## config.mk

```make
export PLATFORM = asap7
export DESIGN_NAME = ddr_rw_scheduler
export DESIGN_NICKNAME = d
export VERILOG_FILES = /design/src/rtl/ddr_rw_scheduler.sv
export SDC_FILE = /design/constraint.sdc
export NUM_CORES = 1
export LEC_CHECK = 0
export ABC_AREA = 1
export CAP_MARGIN = 10
export CORE_UTILIZATION = 56
export CORNER = BC
export CTS_BUF_LIST = BUFx8_ASAP7_75t_R
export DETAILED_ROUTE_END_ITERATION = 16
export DONT_BUFFER_PORTS = 1
export GPL_ROUTABILITY_DRIVEN = 1
export HOLD_SLACK_MARGIN = 2.0
export PLACE_DENSITY = 0.82
export SETUP_SLACK_MARGIN = 20.0
export SLEW_MARGIN = 5
export SYNTH_ARGS = -nofsm -noshare
export SYNTH_HDL_FRONTEND = slang
export SYNTH_SLANG_ARGS = --single-unit
```

## constraint.sdc

```tcl
# times in ps, capacitances in fF
create_clock -name clk -period 355 [get_ports clk]
set_input_delay 53.25 -clock clk [delete_from_list [all_inputs] [get_ports clk]]
set_output_delay 53.25 -clock clk [all_outputs]
set_load 1 [all_outputs]
```

## src/rtl/ddr_rw_scheduler.sv

```systemverilog
// Read/write turnaround scheduler: one DDR burst at a time, same-direction runs bounded by MAX_SAME.
// Grant/start/addr/len registered one cycle after the IDLE decision; requests wait while busy.
module ddr_rw_scheduler #(
  parameter int ADDR_W   = 30,
  parameter int LEN_W    = 8,
  parameter int MAX_SAME = 4,
  parameter int TIMEOUT  = 1023
) (
  input  logic              clk,
  input  logic              rst_n,
  input  logic              rd_req,
  input  logic [ADDR_W-1:0] rd_addr,
  input  logic [LEN_W-1:0]  rd_len,
  input  logic              wr_req,
  input  logic [ADDR_W-1:0] wr_addr,
  input  logic [LEN_W-1:0]  wr_len,
  output logic              rd_grant,
  output logic              wr_grant,
  output logic              axi_rd_start,
  output logic [ADDR_W-1:0] axi_rd_addr,
  output logic [LEN_W-1:0]  axi_rd_len,
  output logic              axi_wr_start,
  output logic [ADDR_W-1:0] axi_wr_addr,
  output logic [LEN_W-1:0]  axi_wr_len,
  input  logic              rd_done,
  input  logic              wr_done,
  output logic              busy,
  output logic              timeout_err,
  input  logic              err_clr
);

  localparam int WD_W = $clog2(TIMEOUT + 1);
  localparam logic [WD_W-1:0] WD_LAST = WD_W'(TIMEOUT - 1);
  localparam logic [WD_W-1:0] WD_ONE  = WD_W'(1);
  localparam logic [3:0]      SAME_MAX = 4'(MAX_SAME);

  typedef enum logic [1:0] {S_IDLE, S_RD, S_WR} state_t;

  state_t            r_state;
  logic              r_last_dir;
  logic [3:0]        r_same_cnt;
  logic [WD_W-1:0]   r_wdog;
  logic              r_rd_go;
  logic              r_wr_go;
  logic [ADDR_W-1:0] r_rd_addr;
  logic [LEN_W-1:0]  r_rd_len;
  logic [ADDR_W-1:0] r_wr_addr;
  logic [LEN_W-1:0]  r_wr_len;
  logic              r_err;

  logic w_go;
  logic w_pick_wr;
  logic w_same;

  // With both pending, stay on the current direction until the run limit is hit.
  always_comb begin
    w_pick_wr = wr_req;
    if (rd_req && wr_req) begin
      w_pick_wr = (r_same_cnt >= SAME_MAX) ? ~r_last_dir : r_last_dir;
    end
  end

  assign w_go   = rd_req | wr_req;
  assign w_same = (w_pick_wr == r_last_dir);

  always_ff @(posedge clk or negedge rst_n) begin
    if (!rst_n) begin
      r_state    <= S_IDLE;
      r_last_dir <= 1'b0;
      r_same_cnt <= 4'd0;
      r_wdog     <= '0;
      r_rd_go    <= 1'b0;
      r_wr_go    <= 1'b0;
      r_rd_addr  <= '0;
      r_rd_len   <= '0;
      r_wr_addr  <= '0;
      r_wr_len   <= '0;
      r_err      <= 1'b0;
    end else begin
      r_rd_go <= 1'b0;
      r_wr_go <= 1'b0;
      if (err_clr) r_err <= 1'b0;

      case (r_state)
        S_IDLE: begin
          if (w_go) begin
            if (w_pick_wr) begin
              r_state   <= S_WR;
              r_wr_go   <= 1'b1;
              r_wr_addr <= wr_addr;
              r_wr_len  <= wr_len;
            end else begin
              r_state   <= S_RD;
              r_rd_go   <= 1'b1;
              r_rd_addr <= rd_addr;
              r_rd_len  <= rd_len;
            end
            if (w_same) begin
              if (r_same_cnt < SAME_MAX) r_same_cnt <= r_same_cnt + 4'd1;
            end else begin
              r_same_cnt <= 4'd1;
              r_last_dir <= w_pick_wr;
            end
            r_wdog <= '0;
          end
        end
        S_RD: begin
          if (rd_done) begin
            r_state <= S_IDLE;
          end else if (r_wdog == WD_LAST) begin
            r_err   <= 1'b1;  // overrides a same-cycle err_clr
            r_state <= S_IDLE;
          end else begin
            r_wdog <= r_wdog + WD_ONE;
          end
        end
        S_WR: begin
          if (wr_done) begin
            r_state <= S_IDLE;
          end else if (r_wdog == WD_LAST) begin
            r_err   <= 1'b1;
            r_state <= S_IDLE;
          end else begin
            r_wdog <= r_wdog + WD_ONE;
          end
        end
        default: r_state <= S_IDLE;
      endcase
    end
  end

  assign rd_grant     = r_rd_go;
  assign axi_rd_start = r_rd_go;
  assign wr_grant     = r_wr_go;
  assign axi_wr_start = r_wr_go;
  assign axi_rd_addr  = r_rd_addr;
  assign axi_rd_len   = r_rd_len;
  assign axi_wr_addr  = r_wr_addr;
  assign axi_wr_len   = r_wr_len;
  assign busy         = (r_state != S_IDLE);
  assign timeout_err  = r_err;

endmodule

```

# ---- Word-level counts from Yosys, hierarchy flattened
# Index checks and enable logic that the tools add are counted.
dict set report op_classes {
  n_addsub 2
  order_cmp 2
  eq_ne 8
  muxes 26
  bitwise 4
  reduce_logical 9
}
# op count
set ops {}
lappend ops {{$mux 10} 4}
lappend ops {{$pmux 10 s3} 1}
lappend ops {{$mux 1} 12}
lappend ops {{$reduce_and 3->1} 4}
lappend ops {{$add 10x1->10 const B} 1}
lappend ops {{$eq 10x10->1 const B} 1}
lappend ops {{$mux 2} 5}
lappend ops {{$mux 4} 2}
lappend ops {{$ne 2x2->1 const B} 3}
lappend ops {{$pmux 2 s3} 1}
lappend ops {{$add 4x1->4 const B} 1}
lappend ops {{$ge 4x3->1 const B} 1}
lappend ops {{$lt 4x3->1 const B} 1}
lappend ops {{$reduce_and 4->1} 1}
lappend ops {{$not 1->1} 3}
lappend ops {{$reduce_bool 3->1} 1}
lappend ops {{$eq 2x1->1 const B} 1}
lappend ops {{$eq 2x2->1 const B} 1}
lappend ops {{$logic_not 2->1} 1}
lappend ops {{$ne 2x1->1 const B} 1}
lappend ops {{$pmux 1 s2} 1}
lappend ops {{$reduce_bool 2->1} 1}
lappend ops {{$eq 1x1->1} 1}
lappend ops {{$logic_and 1x1->1} 1}
lappend ops {{$or 1x1->1} 1}
dict set report totals {
  register_bits 96
  inputBits 83
  out_inout_bits 82
  elab_cells 62
}

# ---- Longest topological paths before layout
# Gate-level depths: netlist of run 1.
dict set report logic_depth {
  depth_word 6
  ltp_mapped 10
  mapped_depth_nobuf 8
}

# ---- Least setup slack after synthesis of run 1
# Ideal clock, no wire load.
dict set report synth_path {
  kind {register -> register}
  start {register r_same_cnt[3]}
  end {register r_rd_addr[10], in the netlist axi_rd_addr[10]}
  setup_time_ps 15.1
  arrival_time_ps 182.9
  t_required_ps 339.9
  slack_ps 157.1
  path_stages_with_launch 10
  path_buffers 2
  period_less_slack_ps 197.9
  cell_sequence {DFFASRHQNx1 NAND2x2 INVx1 NAND2x1 NAND2x1 OAI21x1 NAND2x2 BUFx3 BUFx4f AOI21x1}
}
dict set report synth_between {
  elab_chain_len 5
}
# element line_no
set synth_lines {}
lappend synth_lines {{start: declaration} 41} ;# logic [3:0] r_same_cnt;
lappend synth_lines {{start signal: assignment} 99} ;# if (r_same_cnt < SAME_MAX) r_same_cnt <= r_same_cnt + 4'd1;
lappend synth_lines {{$ge 4x3->1} 59} ;# w_pick_wr = (r_same_cnt >= SAME_MAX) ? ~r_last_dir : r_last_dir;
lappend synth_lines {{$mux 1} 59}
lappend synth_lines {{$mux 1} 58} ;# if (rd_req && wr_req) begin
lappend synth_lines {{$not 1->1 (no source line)} -}
lappend synth_lines {{$reduce_and 3->1 (no source line)} -}
lappend synth_lines {{end signal: assignment} 95} ;# r_rd_addr <= rd_addr;
lappend synth_lines {{end: declaration} 45} ;# logic [ADDR_W-1:0] r_rd_addr;
# Every way passes these cells.
# A chain may end at the register's enable or synchronous reset.

# ---- Worst setup path in the final report of run 1
dict set report layout_path {
  start {register r_state[0]}
  end {output port busy}
}
dict set report layout_between {
  elab_chain_len 1
}
# element line_no
set layout_lines {}
lappend layout_lines {{start: declaration} 39} ;# state_t r_state;
lappend layout_lines {{start signal: assignment} 68} ;# r_state <= S_IDLE;
lappend layout_lines {{start signal: assignment} 88} ;# r_state <= S_WR;
lappend layout_lines {{start signal: assignment} 93} ;# r_state <= S_RD;
lappend layout_lines {{$reduce_bool 2->1} 140} ;# assign busy = (r_state != S_IDLE);
lappend layout_lines {{end: declaration} 27} ;# output logic busy,
# Every way passes these cells.

==> Implementation_results.wiki, run 1 <==
{| class="wikitable"
! Metric !! Value
|-
| Internal Pwr Total || 0.00105 W
|-
| Violation count after the first detailed-routing iteration || 63
|-
| Boundary Pins || roughly 170
|-
| Most used flip-flop cell after synthesis || DFFASRHQNx1_ASAP7_75t_R
|-
| Critical path data required time || just over 300 ps
|-
| DR DRC count || 0
|-
| Max-slew violations || 0
|-
| Mean instance size in the synthesized netlist || 0.140 um2
|-
| Global route total overflow || 0
|-
| Critical path capture point type || primary output
|-
| Number of buffers created by CTS || 9
|-
| Proportion of synthesized chip area in sequential cells || 49.9%
|-
| Synth warn || 1
|-
| Vert. Die Dim || 13.4 um
|-
| Highest attainable clock frequency || 4040 MHz
|-
| Routed via count || 4450
|-
| Terminus of the critical flop-to-flop path || axi_rd_addr[7]
|-
| HPWL after DPL || 972 um
|-
| Clock tree from TritonCTS || built
|-
| DRT M2 WL || just over 400 um
|-
| Count leader, synth || INVx1_ASAP7_75t_R
|-
| Combined area of all synthesized cells || approximately 73 um2
|-
| Source-to-sink clock delay at the later pin of the worst-skew pair || about 42 ps
|-
| Maximum resistive drop on vdd || ~7700 uV
|-
| M4 routed wirelength || between 150 and 200 um
|-
| Startpoint of the most critical register-to-register path || r_state[0]
|-
| Die width || 13.4 um
|-
| Longest Clk Path Bufs || 2
|-
| Final worst clock skew || 2.57 ps
|-
| Relative contribution of the clock network to total power || 14.7%
|-
| Pin count of the biggest net entering global routing || 97
|-
| Fraction of final layout cells with drive strength greater than 1 || 7.00%
|-
| Number of flip-flops and latches in the synthesized netlist || 96
|-
| Rows || 41
|-
| Top area cells in the synthesized netlist || DFFASRHQNx1_ASAP7_75t_R 50%, OAI21x1_ASAP7_75t_R 15%, INVx1_ASAP7_75t_R 8.3%
|-
| Final worst path period share || 69.7%
|-
| Clock-pin transition on the worst setup and hold timing paths || between 10 and 15 ps
|-
| Switch share || 44.6%
|-
| Most area-hungry cell type in the Yosys netlist || DFFASRHQNx1_ASAP7_75t_R
|-
| Type of the most critical hold path || in2reg
|-
| Port-buffer cells || 0
|-
| Largest fanout on the critical path || 39
|-
| Max_slew headroom || 38.2%
|-
| Part of the power in combinational logic || approximately 45%
|-
| Total power divided by cell area || approximately 23000 nW/um2
|-
| H-tree levels || 3
|-
| Number of nets in the layout || 693
|-
| First element of the critical path || r_state[0]
|-
| Transition time at the pin with the least slew margin || ~200 ps
|-
| Master cell of the clock root buffer || BUFx8_ASAP7_75t_R
|-
| Post-cts hold buffer count || 1
|-
| Core Footprint || 126 um2
|-
| Post-Syn Instances || 522
|-
| Worst setup path class || reg2out
|-
| Result of the run || completed
|-
| Number of maximum-capacitance violations || 0
|-
| Number of global-route vias before repair || ~4300
|-
| LEAKAGE || 31.3 nW
|-
| First-pass GRT wire length || about 2.0 mm
|-
| Synth-to-layout area growth || 10.4%
|-
| Fin crit period || 248 ps
|-
| Finished Cell Area || 80.5 um2
|-
| Number of post-CTS setup repair buffers || 0
|-
| Number of nets still failing antenna checks after routing || 0
|-
| 1st-pass router iterations || 3
|-
| RSZ-0062 raised after global routing || false
|-
| Finish-stage setup viols || 0
|-
| Post-detailed-route via-to-cell ratio || 6.39
|-
| Reg-to-reg setup timing slack || 111 ps
|-
| Post-synth ARST share || 100%
|-
| Core utilization of the finished layout || 64.1%
|-
| Sw Pwr || 0.000843 W
|-
| Startpoint kind of the worst setup timing path || register
|-
| Overall routed net length || about 1.3 mm
|-
| Final antenna diode count || 0
|-
| End of the critical path || busy
|-
| Effective utilization at floorplan || 58.1%
|-
| Sequential group share of total power || 40.4%
|-
| Global-route usage over all layers || 8.80%
|-
| M3 wire length || 566 um
|-
| Number of cell instances on the worst register-to-register path || 7
|-
| Synth top area share || 49.9%
|-
| Final weighted congestion in routability-driven placement || 0.562
|-
| Routed wire per std cell || roughly 1.8 um
|-
| Area enclosed by the die boundary || 180 um2
|-
| Arr. time, crit path || 194 ps
|-
| Top post-synthesis cells by count || 138 x INVx1_ASAP7_75t_R, 96 x DFFASRHQNx1_ASAP7_75t_R, 93 x OAI21x1_ASAP7_75t_R
|-
| CTS sink cnt || 96
|-
| Number of unique standard cell types used by synthesis || 27
|-
| Placed instance area || 77.9 um2
|-
| Final hold violation count || 0
|-
| Sum of negative setup slack || 0 ps
|}
==> metal layers <==
metal | vias up | part of all wire, % | GRT usage, %
M2 | 2367 | 33 | 18.3
M7 | - | 0 | 0
M4 | 107 | 15 | 5.93
M1 | 1643 | - | -
M5 | 2 | 7.3 | 3.70
M3 | 331 | 45 | 16.1
M6 | 0 | 0 | 0
==> cell families (layout without fill, tap and decap cells) <==
group                     after synthesis  in the layout  share of synthesized area [%]
buffers and inverters                 165            162                           11.3
DFF                                    96             96                           49.9
and+or+nand+nor                       103            103                           13.0
other                                   1             96                         0.0600
xor gates and xnor gates                8              8                           1.76
AOI/OAI and AO/OA                     149            149                           24.0
==> area by class of cell <==
type                    count  area (um2)
fillers                   610        45.1
repair buffers              6       0.656
inverters                 141        6.21
well taps                  82        2.39
tie cells                  96        4.20
multi-input cells         260        28.3
flip-flops and latches     96        36.4
clock inverters             5       0.612
clock buffers              10        1.75
==> cells in the final DEF (no fill, tap or decap), drive strengths merged <==
cell,count
AOI211,2
AO22,1
OA21,4
DFFASRHQN,96
AOI22,2
OAI21,93
AND2,5
BUF,16
AND3,3
NOR3,1
OAI22,1
INV,145
TIEHI,96
NAND3,2
XOR2,4
AO21,1
NOR2,66
AOI21,45
NAND2,26
XNOR2,4
CKINVDC,1
==> state kept, by name, indices dropped and copies added (netlist names) <==
register / cells
axi_wr_len: 8
r_last_dir: 1
axi_wr_start: 1
axi_rd_len: 8
r_state: 2
r_wdog: 10
axi_rd_start: 1
timeout_err: 1
r_same_cnt: 4
axi_rd_addr: 30
axi_wr_addr: 30
==> stage by stage <==
stage,hold slack [ps],cells,setup WS (ps),power (W)
after floorplan,36.3,617,157,0.00155
after global placement,39.0,679,130,0.00160
after detailed placement,37.8,679,124,0.00162
after CTS,3.22,695,107,0.00190
after global routing,7.12,696,99.8,0.00197
final,9.22,696,107,0.00189
==> critical path: stages (launching register included) <==
cell and delay [ps]:
DFFASRHQNx1_ASAP7_75t_R 55, AND2x4_ASAP7_75t_R 26, INVx2_ASAP7_75t_R 9, BUFx3_ASAP7_75t_R 56
==> how the worst min path moves through the flow <==
stage / startpoint / to / cells after the start
after CTS: err_clr / timeout_err / 1
after detailed placement: rst_n / axi_wr_addr[4] / 0
after global routing: wr_addr[18] / axi_wr_addr[18] / 2
final: rd_len[6] / axi_rd_len[6] / 2
after floorplan: rst_n / axi_rd_addr[0] / 0
after global placement: axi_rd_addr[29] / axi_rd_addr[29] / 1
==> power groups by stage <==
stage / combinational (W) / clock, W / sequential [W]
global placement: 0.000824 / 0 / 0.000771
global route: 0.000899 / 0.000293 / 0.000775
floorplan: 0.000793 / 0 / 0.000762
CTS: 0.000854 / 0.000281 / 0.000765
finish: 0.000849 / 0.000278 / 0.000764
detailed placement: 0.000845 / 0 / 0.000774
Note: power is estimated with default switching activity, not from simulation.
==> run 2: changes to the inputs <==
ABC_AREA = 0   (was 1)
PLACE_DENSITY = 0.85   (was 0.82)
clock period = 220 ps   (was 355 ps; I/O delays follow)
==> run 2 against run 1 <==
  * Sequential share of layout area down 0.057 points
  * Register-to-register slack worse by 87 ps
  * First-iteration DRC count grew to 2.6 times the previous value
  * Clock skew grew 0.26 ps
  * Design area is 0.13% higher
  * Critical endpoint is now axi_wr_len[2]
  * Wire length is 10% higher
==> Implementation_results.wiki, run 2 <==
{| class="wikitable"
! Metric !! Value
|-
| Pin count of the biggest net entering global routing || 97 (unchanged)
|-
| Core utilization of the finished layout || 71.6% (was 64.1%)
|-
| Routed wire per std cell || 1.90 um (was 1.80 um)
|-
| Highest attainable clock frequency || 5080 MHz
|-
| Port-buffer cells || 0 (unchanged)
|-
| Largest fanout on the critical path || 43 (was 39)
|-
| Synth top area share || 56.1% (was 49.9%)
|-
| Result of the run || completed (unchanged)
|-
| Arr. time, crit path || 233 ps (was 194 ps)
|-
| Source-to-sink clock delay at the later pin of the worst-skew pair || 41 ps (was 42 ps)
|-
| Proportion of synthesized chip area in sequential cells || 56.1% (was 49.9%)
|-
| Global route total overflow || 0 (unchanged)
|-
| Synth warn || 1 (unchanged)
|-
| Critical path capture point type || register (was primary output)
|-
| Finish-stage setup viols || 0 (unchanged)
|-
| Longest Clk Path Bufs || 2 (unchanged)
|-
| Post-detailed-route via-to-cell ratio || 6.31 (was 6.39)
|-
| Max-slew violations || 0 (unchanged)
|-
| 1st-pass router iterations || 4 (was 3)
|-
| Fraction of final layout cells with drive strength greater than 1 || 32.8% (was 7.00%)
|-
| Number of maximum-capacitance violations || 0 (unchanged)
|-
| Effective utilization at floorplan || 57.6% (was 58.1%)
|-
| Die width || 12.8 um (was 13.4 um)
|-
| Clock tree from TritonCTS || built (unchanged)
|-
| FILL cells || 480 (was 610)
|-
| Combined area of all synthesized cells || 64.9 um2 (was 72.9 um2)
|-
| Fin crit period || ~200 ps
|-
| Final antenna diode count || 0 (unchanged)
|-
| RSZ-0062 raised after global routing || false (unchanged)
|-
| Top area cells in the synthesized netlist || DFFASRHQNx1_ASAP7_75t_R 56%, AO21x1_ASAP7_75t_R 10%, INVx1_ASAP7_75t_R 6.2% (was DFFASRHQNx1_ASAP7_75t_R 50%, OAI21x1_ASAP7_75t_R 15%, INVx1_ASAP7_75t_R 8.3%)
|-
| M3 wire length || 655 um (was 566 um)
|-
| Part of the power in combinational logic || 42.4% (was 44.9%)
|-
| Overall routed net length || 1.38 mm (was 1.26 mm)
|-
| Number of nets still failing antenna checks after routing || 0 (unchanged)
|-
| Top layer in use || M5
|-
| Vert. Die Dim || 12.8 um (was 13.4 um)
|-
| Number of buffers created by CTS || 9 (unchanged)
|-
| Type of the most critical hold path || in2reg (unchanged)
|-
| Most area-hungry cell type in the Yosys netlist || DFFASRHQNx1_ASAP7_75t_R (unchanged)
|-
| Relative contribution of the clock network to total power || 16.8% (was 14.7%)
|-
| Mean instance size in the synthesized netlist || 0.146 um2 (was 0.140 um2)
|-
| M4 routed wirelength || 198 um (was 186 um)
|-
| H-tree levels || 3 (unchanged)
|-
| Post-Syn Instances || 444 (was 522)
|-
| Max_slew headroom || 56.4% (was 38.2%)
|-
| Switch share || 35.0% (was 44.6%)
|-
| Startpoint kind of the worst setup timing path || register (unchanged)
|-
| Post-synth ARST share || 100% (unchanged)
|-
| Rows || 39 (was 41)
|-
| Min Hold Slack || 3.58 ps (was 9.22 ps)
|-
| Commonest non-fill, non-tap cells in the layout || 96 x DFFASRHQNx1_ASAP7_75t_R, 96 x TIEHIx1_ASAP7_75t_R, 95 x BUFx2_ASAP7_75t_R (was 139 x INVx1_ASAP7_75t_R, 96 x DFFASRHQNx1_ASAP7_75t_R, 96 x TIEHIx1_ASAP7_75t_R)
|-
| Sum of negative setup slack || 0 ps (unchanged)
|-
| Worst setup path class || reg2reg (was reg2out)
|-
| Critical path data required time || 256 ps (was 302 ps)
|-
| Transition time at the pin with the least slew margin || 139 ps (was 198 ps)
|-
| Final hold violation count || 0 (unchanged)
|-
| Maximum resistive drop on vdd || 17000 uV (was 7660 uV)
|-
| Clock-pin transition on the worst setup and hold timing paths || 15 ps (about the same)
|-
| Boundary Pins || 165 (unchanged)
|-
| Number of unique standard cell types used by synthesis || 33 (was 27)
|-
| Final worst path period share || approximately 89%
|-
| Sequential group share of total power || 40.8% (was 40.4%)
|-
| Synth-to-layout area growth || 24.2% (was 10.4%)
|-
| Area enclosed by the die boundary || 163 um2 (was 180 um2)
|-
| DRT M2 WL || 432 um (was 411 um)
|-
| Routed via count || 4592 (was 4450)
|-
| Number of flip-flops and latches in the synthesized netlist || 96 (unchanged)
|-
| Final weighted congestion in routability-driven placement || 0.538 (was 0.562)
|-
| Number of global-route vias before repair || 4257 (was 4280)
|-
| Top post-synthesis cells by count || 96 x DFFASRHQNx1_ASAP7_75t_R, 92 x INVx1_ASAP7_75t_R, 74 x AO21x1_ASAP7_75t_R (was 138 x INVx1_ASAP7_75t_R, 96 x DFFASRHQNx1_ASAP7_75t_R, 93 x OAI21x1_ASAP7_75t_R)
|-
| Master cell of the clock root buffer || BUFx8_ASAP7_75t_R (unchanged)
|-
| Post-route worst setup slack || 23.3 ps (was 107 ps)
|-
| Violation count after the first detailed-routing iteration || 165 (was 63)
|-
| Internal Pwr Total || 0.00189 W (was 0.00105 W)
|-
| Count leader, synth || DFFASRHQNx1_ASAP7_75t_R (was INVx1_ASAP7_75t_R)
|-
| Sw Pwr || 0.00102 W (was 0.000843 W)
|-
| Core Footprint || 113 um2 (was 126 um2)
|-
| HPWL after DPL || 913 um (was 972 um)
|-
| Most used flip-flop cell after synthesis || DFFASRHQNx1_ASAP7_75t_R (unchanged)
|-
| First-pass GRT wire length || 2.12 mm (was 2.03 mm)
|-
| DR DRC count || 0 (unchanged)
|-
| Total power divided by cell area || 36000 nW/um2 (was 23500 nW/um2)
|-
| Global-route usage over all layers || 10.0% (was 8.80%)
|-
| Reg-to-reg setup timing slack || 23 ps (was 111 ps)
|-
| LEAKAGE || 36.7 nW (was 31.3 nW)
|-
| CTS sink cnt || 96 (unchanged)
|-
| Pre-CTS WS || 18.8 ps (was 124 ps)
|-
| Number of nets in the layout || 728 (was 693)
|-
| Final worst clock skew || 2.83 ps (was 2.57 ps)
|}
-- run 2: final cells by class --
cell class / count / area [um2] / share of cell area (%)
flip-flops and latches: 96 / 36.4 / 45.2
multi-input cells: 229 / 21.8 / 27.0
repair buffers: 121 / 9.46 / 11.7
tie cells: 96 / 4.20 / 5.21
inverters: 92 / 4.02 / 4.99
well taps: 78 / 2.27 / 2.82
clock buffers: 12 / 2.10 / 2.61
clock inverters: 4 / 0.335 / 0.416
-- run 2: logic make-up after synthesis --
kind of cell           synth area share, %
AND/OR/NAND/NOR                       17.0
AO/OA/AOI/OAI                         16.0
XOR/XNOR                             0.517
flip-flops                            56.1
buffers and inverters                 10.3
other                               0.0674
-- run 2: worst paths after layout --
path | start | endpoint | depth (start not counted)
worst min-delay path | wr_addr[19] | axi_wr_addr[19] | 2
max in group asynchronous | rst_n | axi_wr_addr[8] | 2
worst max register to register | r_same_cnt[3] | axi_wr_len[2] | 6
min in group asynchronous | rst_n | axi_wr_addr[13] | 2
worst max-delay path | r_same_cnt[3] | axi_wr_len[2] | 6
worst min register to register | r_same_cnt[0] | r_same_cnt[0] | 1
-- run 2: per-stage QoR --
stage	cell area, um2	std cells	total power [W]
floorplan	69.1	539	0.00225
global placement	70.2	607	0.00230
detailed placement	70.2	607	0.00232
CTS	79.5	714	0.00287
global route	80.6	728	0.00300
finish	80.6	728	0.00290
-- run 2: worst max-delay path, stage by stage, from the launching register on --
cell and delay (ps):
DFFASRHQNx1_ASAP7_75t_R 58, AND3x1_ASAP7_75t_R 21, OAI21x1_ASAP7_75t_R 13, AND3x2_ASAP7_75t_R 28, BUFx6f_ASAP7_75t_R 28, NOR2x1_ASAP7_75t_R 13
AO21x1_ASAP7_75t_R 18
-- run 2: repair_timing --
action / in CTS / in global routing
pin swaps: 2 / 0
setup buffers: 4 / 5
endpoints found under the setup margin: 9 / 49
endpoints found under the hold margin: 173 / 12
hold buffers: 87 / 9
-- run 2: metal layers --
layer | up-vias | GRT usage, %
M2 | 2381 | 22.4
M5 | 0 | 3.94
M4 | 104 | 4.03
M6 | 0 | 0
M3 | 442 | 19.4
M7 | - | 0
M1 | 1665 | -
-- run 2: power by group through the flow --
stage / Sequential [W] / Combinational (W) / Clock, W
floorplan: 0.00118 / 0.00107 / 0
global placement: 0.00120 / 0.00111 / 0
detailed placement: 0.00120 / 0.00112 / 0
CTS: 0.00119 / 0.00119 / 0.000490
global route: 0.00120 / 0.00129 / 0.000507
finish: 0.00118 / 0.00123 / 0.000487
==> run 3: changes to the inputs <==
--- a/config.mk
+++ b/config.mk
@@ -13,5 +13,4 @@
 export DETAILED_ROUTE_END_ITERATION = 16
 export DONT_BUFFER_PORTS = 1
-export GPL_ROUTABILITY_DRIVEN = 1
 export HOLD_SLACK_MARGIN = 2.0
 export PLACE_DENSITY = 0.85
==> constraint.sdc (replaced) <==
# times in ps, capacitances in fF
create_clock -name clk -period 220 [get_ports clk]
set_input_delay 11 -clock clk [delete_from_list [all_inputs] [get_ports clk]]
set_output_delay 11 -clock clk [all_outputs]
set_load 1 [all_outputs]
==> run 3 against run 2 <==
  * Count of clock-buffer cells in the layout unchanged
  * Sequential cell count did not move
  * First-iteration DRC count shrank 15%
  * Worst setup slack gained 0.91 ps
  * Clock skew fell by 0.18 ps
  * Non-clock buffer count grew 148
  * Wire length increased by 25%
  * Critical path type unchanged
  * Fmax rose by 0.47%
==> Implementation_results.wiki, run 3 (synthesis results as in run 2) <==
{| class="wikitable"
! Metric !! Value
|-
| Sum of negative setup slack || 0 ps (unchanged)
|-
| Pin count of the biggest net entering global routing || 79 (was 97)
|-
| Area enclosed by the die boundary || 163 um2 (unchanged)
|-
| First-pass GRT wire length || 2.26 mm (was 2.12 mm)
|-
| LEAKAGE || 43.4 nW (was 36.7 nW)
|-
| Effective utilization at floorplan || 57.6% (unchanged)
|-
| Max_slew headroom || 55.8% (was 56.4%)
|-
| Startpoint kind of the worst setup timing path || register (unchanged)
|-
| Max-slew violations || 0 (unchanged)
|-
| Final worst path period share || 89.0% (was 89.4%)
|-
| M3 wire length || 884 um (was 655 um)
|-
| Cell-by-cell listing of the critical path || OR4x1 > OR5x1 > BUFx3 > OA21x2 > AOI21x1 > OA21x2 (was AND3x1 > OAI21x1 > AND3x2 > BUFx6f > NOR2x1 > AO21x1)
|-
| Clock-pin transition on the worst setup and hold timing paths || 14 ps (was 15 ps)
|-
| Routed via count || 5466 (was 4592)
|-
| Most common library cell in the layout ignoring fill and taps || BUFx2_ASAP7_75t_R
|-
| End of the critical path || r_wdog[3] (was axi_wr_len[2])
|-
| CP peak stage delay || 43 ps (was 58 ps)
|-
| Critical path data required time || 249 ps (was 256 ps)
|-
| Most used cell, CP || OA21x2_ASAP7_75t_R
|-
| First element of the critical path || r_wdog[4] (was r_same_cnt[3])
|-
| Final hold violation count || 0 (unchanged)
|-
| Fin crit period || 196 ps (was 197 ps)
|-
| Die width || 12.8 um (unchanged)
|-
| 1st-pass router iterations || 5 (was 4)
|-
| Core Footprint || 113 um2 (unchanged)
|-
| Number of global-route vias before repair || 4476 (was 4257)
|-
| Fraction of final layout cells with drive strength greater than 1 || 45.2% (was 32.8%)
|-
| Result of the run || completed (unchanged)
|-
| Largest delay contributor family on the critical path || simple AND/OR/NAND/NOR gates (unchanged)
|-
| M4 routed wirelength || 229 um (was 198 um)
|-
| Source-to-sink clock delay at the later pin of the worst-skew pair || 41 ps (about the same)
|-
| Post-route worst setup slack || 24.2 ps (was 23.3 ps)
|-
| Area taken by multi-input logic gates || 21.8 um2 (unchanged)
|-
| Pre-CTS WS || 18.8 ps (unchanged)
|-
| Vert. Die Dim || 12.8 um (unchanged)
|-
| Total power divided by cell area || 32900 nW/um2 (was 36000 nW/um2)
|-
| CTS sink cnt || 96 (unchanged)
|-
| Master cell of the clock root buffer || BUFx8_ASAP7_75t_R (unchanged)
|-
| Number of cell instances on the worst register-to-register path || 6 (unchanged)
|-
| Number of buffers created by CTS || 9 (unchanged)
|-
| Port-buffer cells || 0 (unchanged)
|-
| Post-detailed-route via-to-cell ratio || 6.24 (was 6.31)
|-
| Final antenna diode count || 0 (unchanged)
|-
| Routed wire per std cell || 1.97 um (was 1.90 um)
|-
| Violation count after the first detailed-routing iteration || 141 (was 165)
|-
| Overall routed net length || 1.73 mm (was 1.38 mm)
|-
| Commonest non-fill, non-tap cells in the layout || 241 x BUFx2_ASAP7_75t_R, 96 x DFFASRHQNx1_ASAP7_75t_R, 96 x TIEHIx1_ASAP7_75t_R (was 96 x DFFASRHQNx1_ASAP7_75t_R, 96 x TIEHIx1_ASAP7_75t_R, 95 x BUFx2_ASAP7_75t_R)
|-
| Type of the most critical hold path || in2reg (unchanged)
|-
| Boundary Pins || 165 (unchanged)
|-
| Global-route usage over all layers || 10.7% (was 10.0%)
|-
| Number of cells on the critical path || 6 (unchanged)
|-
| Maximum resistive drop on vdd || 15700 uV (was 17000 uV)
|-
| Reg-to-reg setup timing slack || 24 ps (was 23 ps)
|-
| DRT M2 WL || 506 um (was 432 um)
|-
| Final weighted congestion in routability-driven placement || 0.538 (unchanged)
|-
| Number of nets in the layout || 876 (was 728)
|-
| Synth-to-layout area growth || 41.0% (was 24.2%)
|-
| Critical path capture point type || register (unchanged)
|-
| Number of cells traversed by the worst hold path || 3 (was 2)
|-
| Worst setup path class || reg2reg (unchanged)
|-
| Buffering stage count on the worst path with inverters included || 1 (unchanged)
|-
| Highest attainable clock frequency || 5110 MHz (was 5080 MHz)
|-
| Global route total overflow || 0 (unchanged)
|-
| Number of nets still failing antenna checks after routing || 0 (unchanged)
|-
| Final worst clock skew || 2.65 ps (was 2.83 ps)
|-
| Finish-stage setup viols || 0 (unchanged)
|-
| Clock tree from TritonCTS || built (unchanged)
|-
| Startpoint of the most critical register-to-register path || r_wdog[4] (was r_same_cnt[3])
|-
| Seq. cell area || 36.4 um2 (unchanged)
|-
| HPWL after DPL || 913 um (unchanged)
|-
| Slowest cell on the critical path || DFFASRHQNx1_ASAP7_75t_R (unchanged)
|-
| DR DRC count || 0 (unchanged)
|-
| FILL cells || 416 (was 480)
|-
| Min Hold Slack || 4.49 ps (was 3.58 ps)
|-
| Longest Clk Path Bufs || 2 (unchanged)
|-
| Rows || 39 (unchanged)
|-
| Arr. time, crit path || 225 ps (was 233 ps)
|-
| Largest fanout on the critical path || 6 (was 43)
|-
| Transition time at the pin with the least slew margin || 141 ps (was 139 ps)
|-
| Number of maximum-capacitance violations || 0 (unchanged)
|-
| Terminus of the critical flop-to-flop path || r_wdog[3] (was axi_wr_len[2])
|-
| H-tree levels || 3 (unchanged)
|-
| RSZ-0062 raised after global routing || false (unchanged)
|}
-- run 3: cell count changes in the layout (fill, tap and decap cells not counted) --
cell / delta
BUFx2_ASAP7_75t_R: +146
BUFx3_ASAP7_75t_R: +1
BUFx8_ASAP7_75t_R: +1
-- run 3: worst min path at each step --
stage | start | to
global placement | rst_n | r_state[1]
finish | rd_done | r_state[0]
global route | rd_done | r_state[0]
CTS | rd_addr[19] | axi_rd_addr[19]
floorplan | rst_n | axi_rd_addr[0]
detailed placement | rst_n | axi_wr_addr[13]
-- run 3: per-stage QoR --
step	util (%)	cell area (um2)	std cells	power [W]
global placement	62.4	70.2	607	0.00230
CTS	73.3	82.5	754	0.00290
global route	81.2	91.5	876	0.00309
finish	81.2	91.5	876	0.00301
floorplan	-	69.1	539	0.00225
detailed placement	62.4	70.2	607	0.00232
-- run 3: timing repair --
| action | CTS | global route |
|---|---|---|
| setup endpoints to repair | 9 | 47 |
| setup buffers | 4 | 6 |
| hold buffers | 127 | 116 |
| hold endpoints to repair | 182 | 60 |
| pin swaps | 2 | 0 |
-- run 3: area by class of cell --
cell class	count	share of cell area, %
inverters	92	4.40
clock buffers	12	2.30
well taps	78	2.49
multi-input cells	229	23.8
tie cells	96	4.59
flip-flops and latches	96	39.8
repair buffers	269	22.3
clock inverters	4	0.367
-- run 3: per-layer routing --
layer,vias up,GRT usage [%],share of wire (%)
M7,-,0,0
M6,0,0,0
M5,2,3.86,6.0
M4,101,4.06,13
M3,522,21.8,51
M2,2880,23.2,29
M1,1961,-,-
-- run 3: worst reg2reg max path, stage delays in order (launching register included) --
cell,delay (ps)
DFFASRHQNx1_ASAP7_75t_R,43
OR4x1_ASAP7_75t_R,35
OR5x1_ASAP7_75t_R,42
BUFx3_ASAP7_75t_R,19
OA21x2_ASAP7_75t_R,19
AOI21x1_ASAP7_75t_R,10
OA21x2_ASAP7_75t_R,16
-- run 3: where the power goes --
part           switching (W)  internal (W)  leakage [nW]
Combinational       0.000672      0.000660          30.5
Clock               0.000229      0.000257          2.07
Sequential          0.000168       0.00102          10.8
Total                0.00107       0.00194          43.4
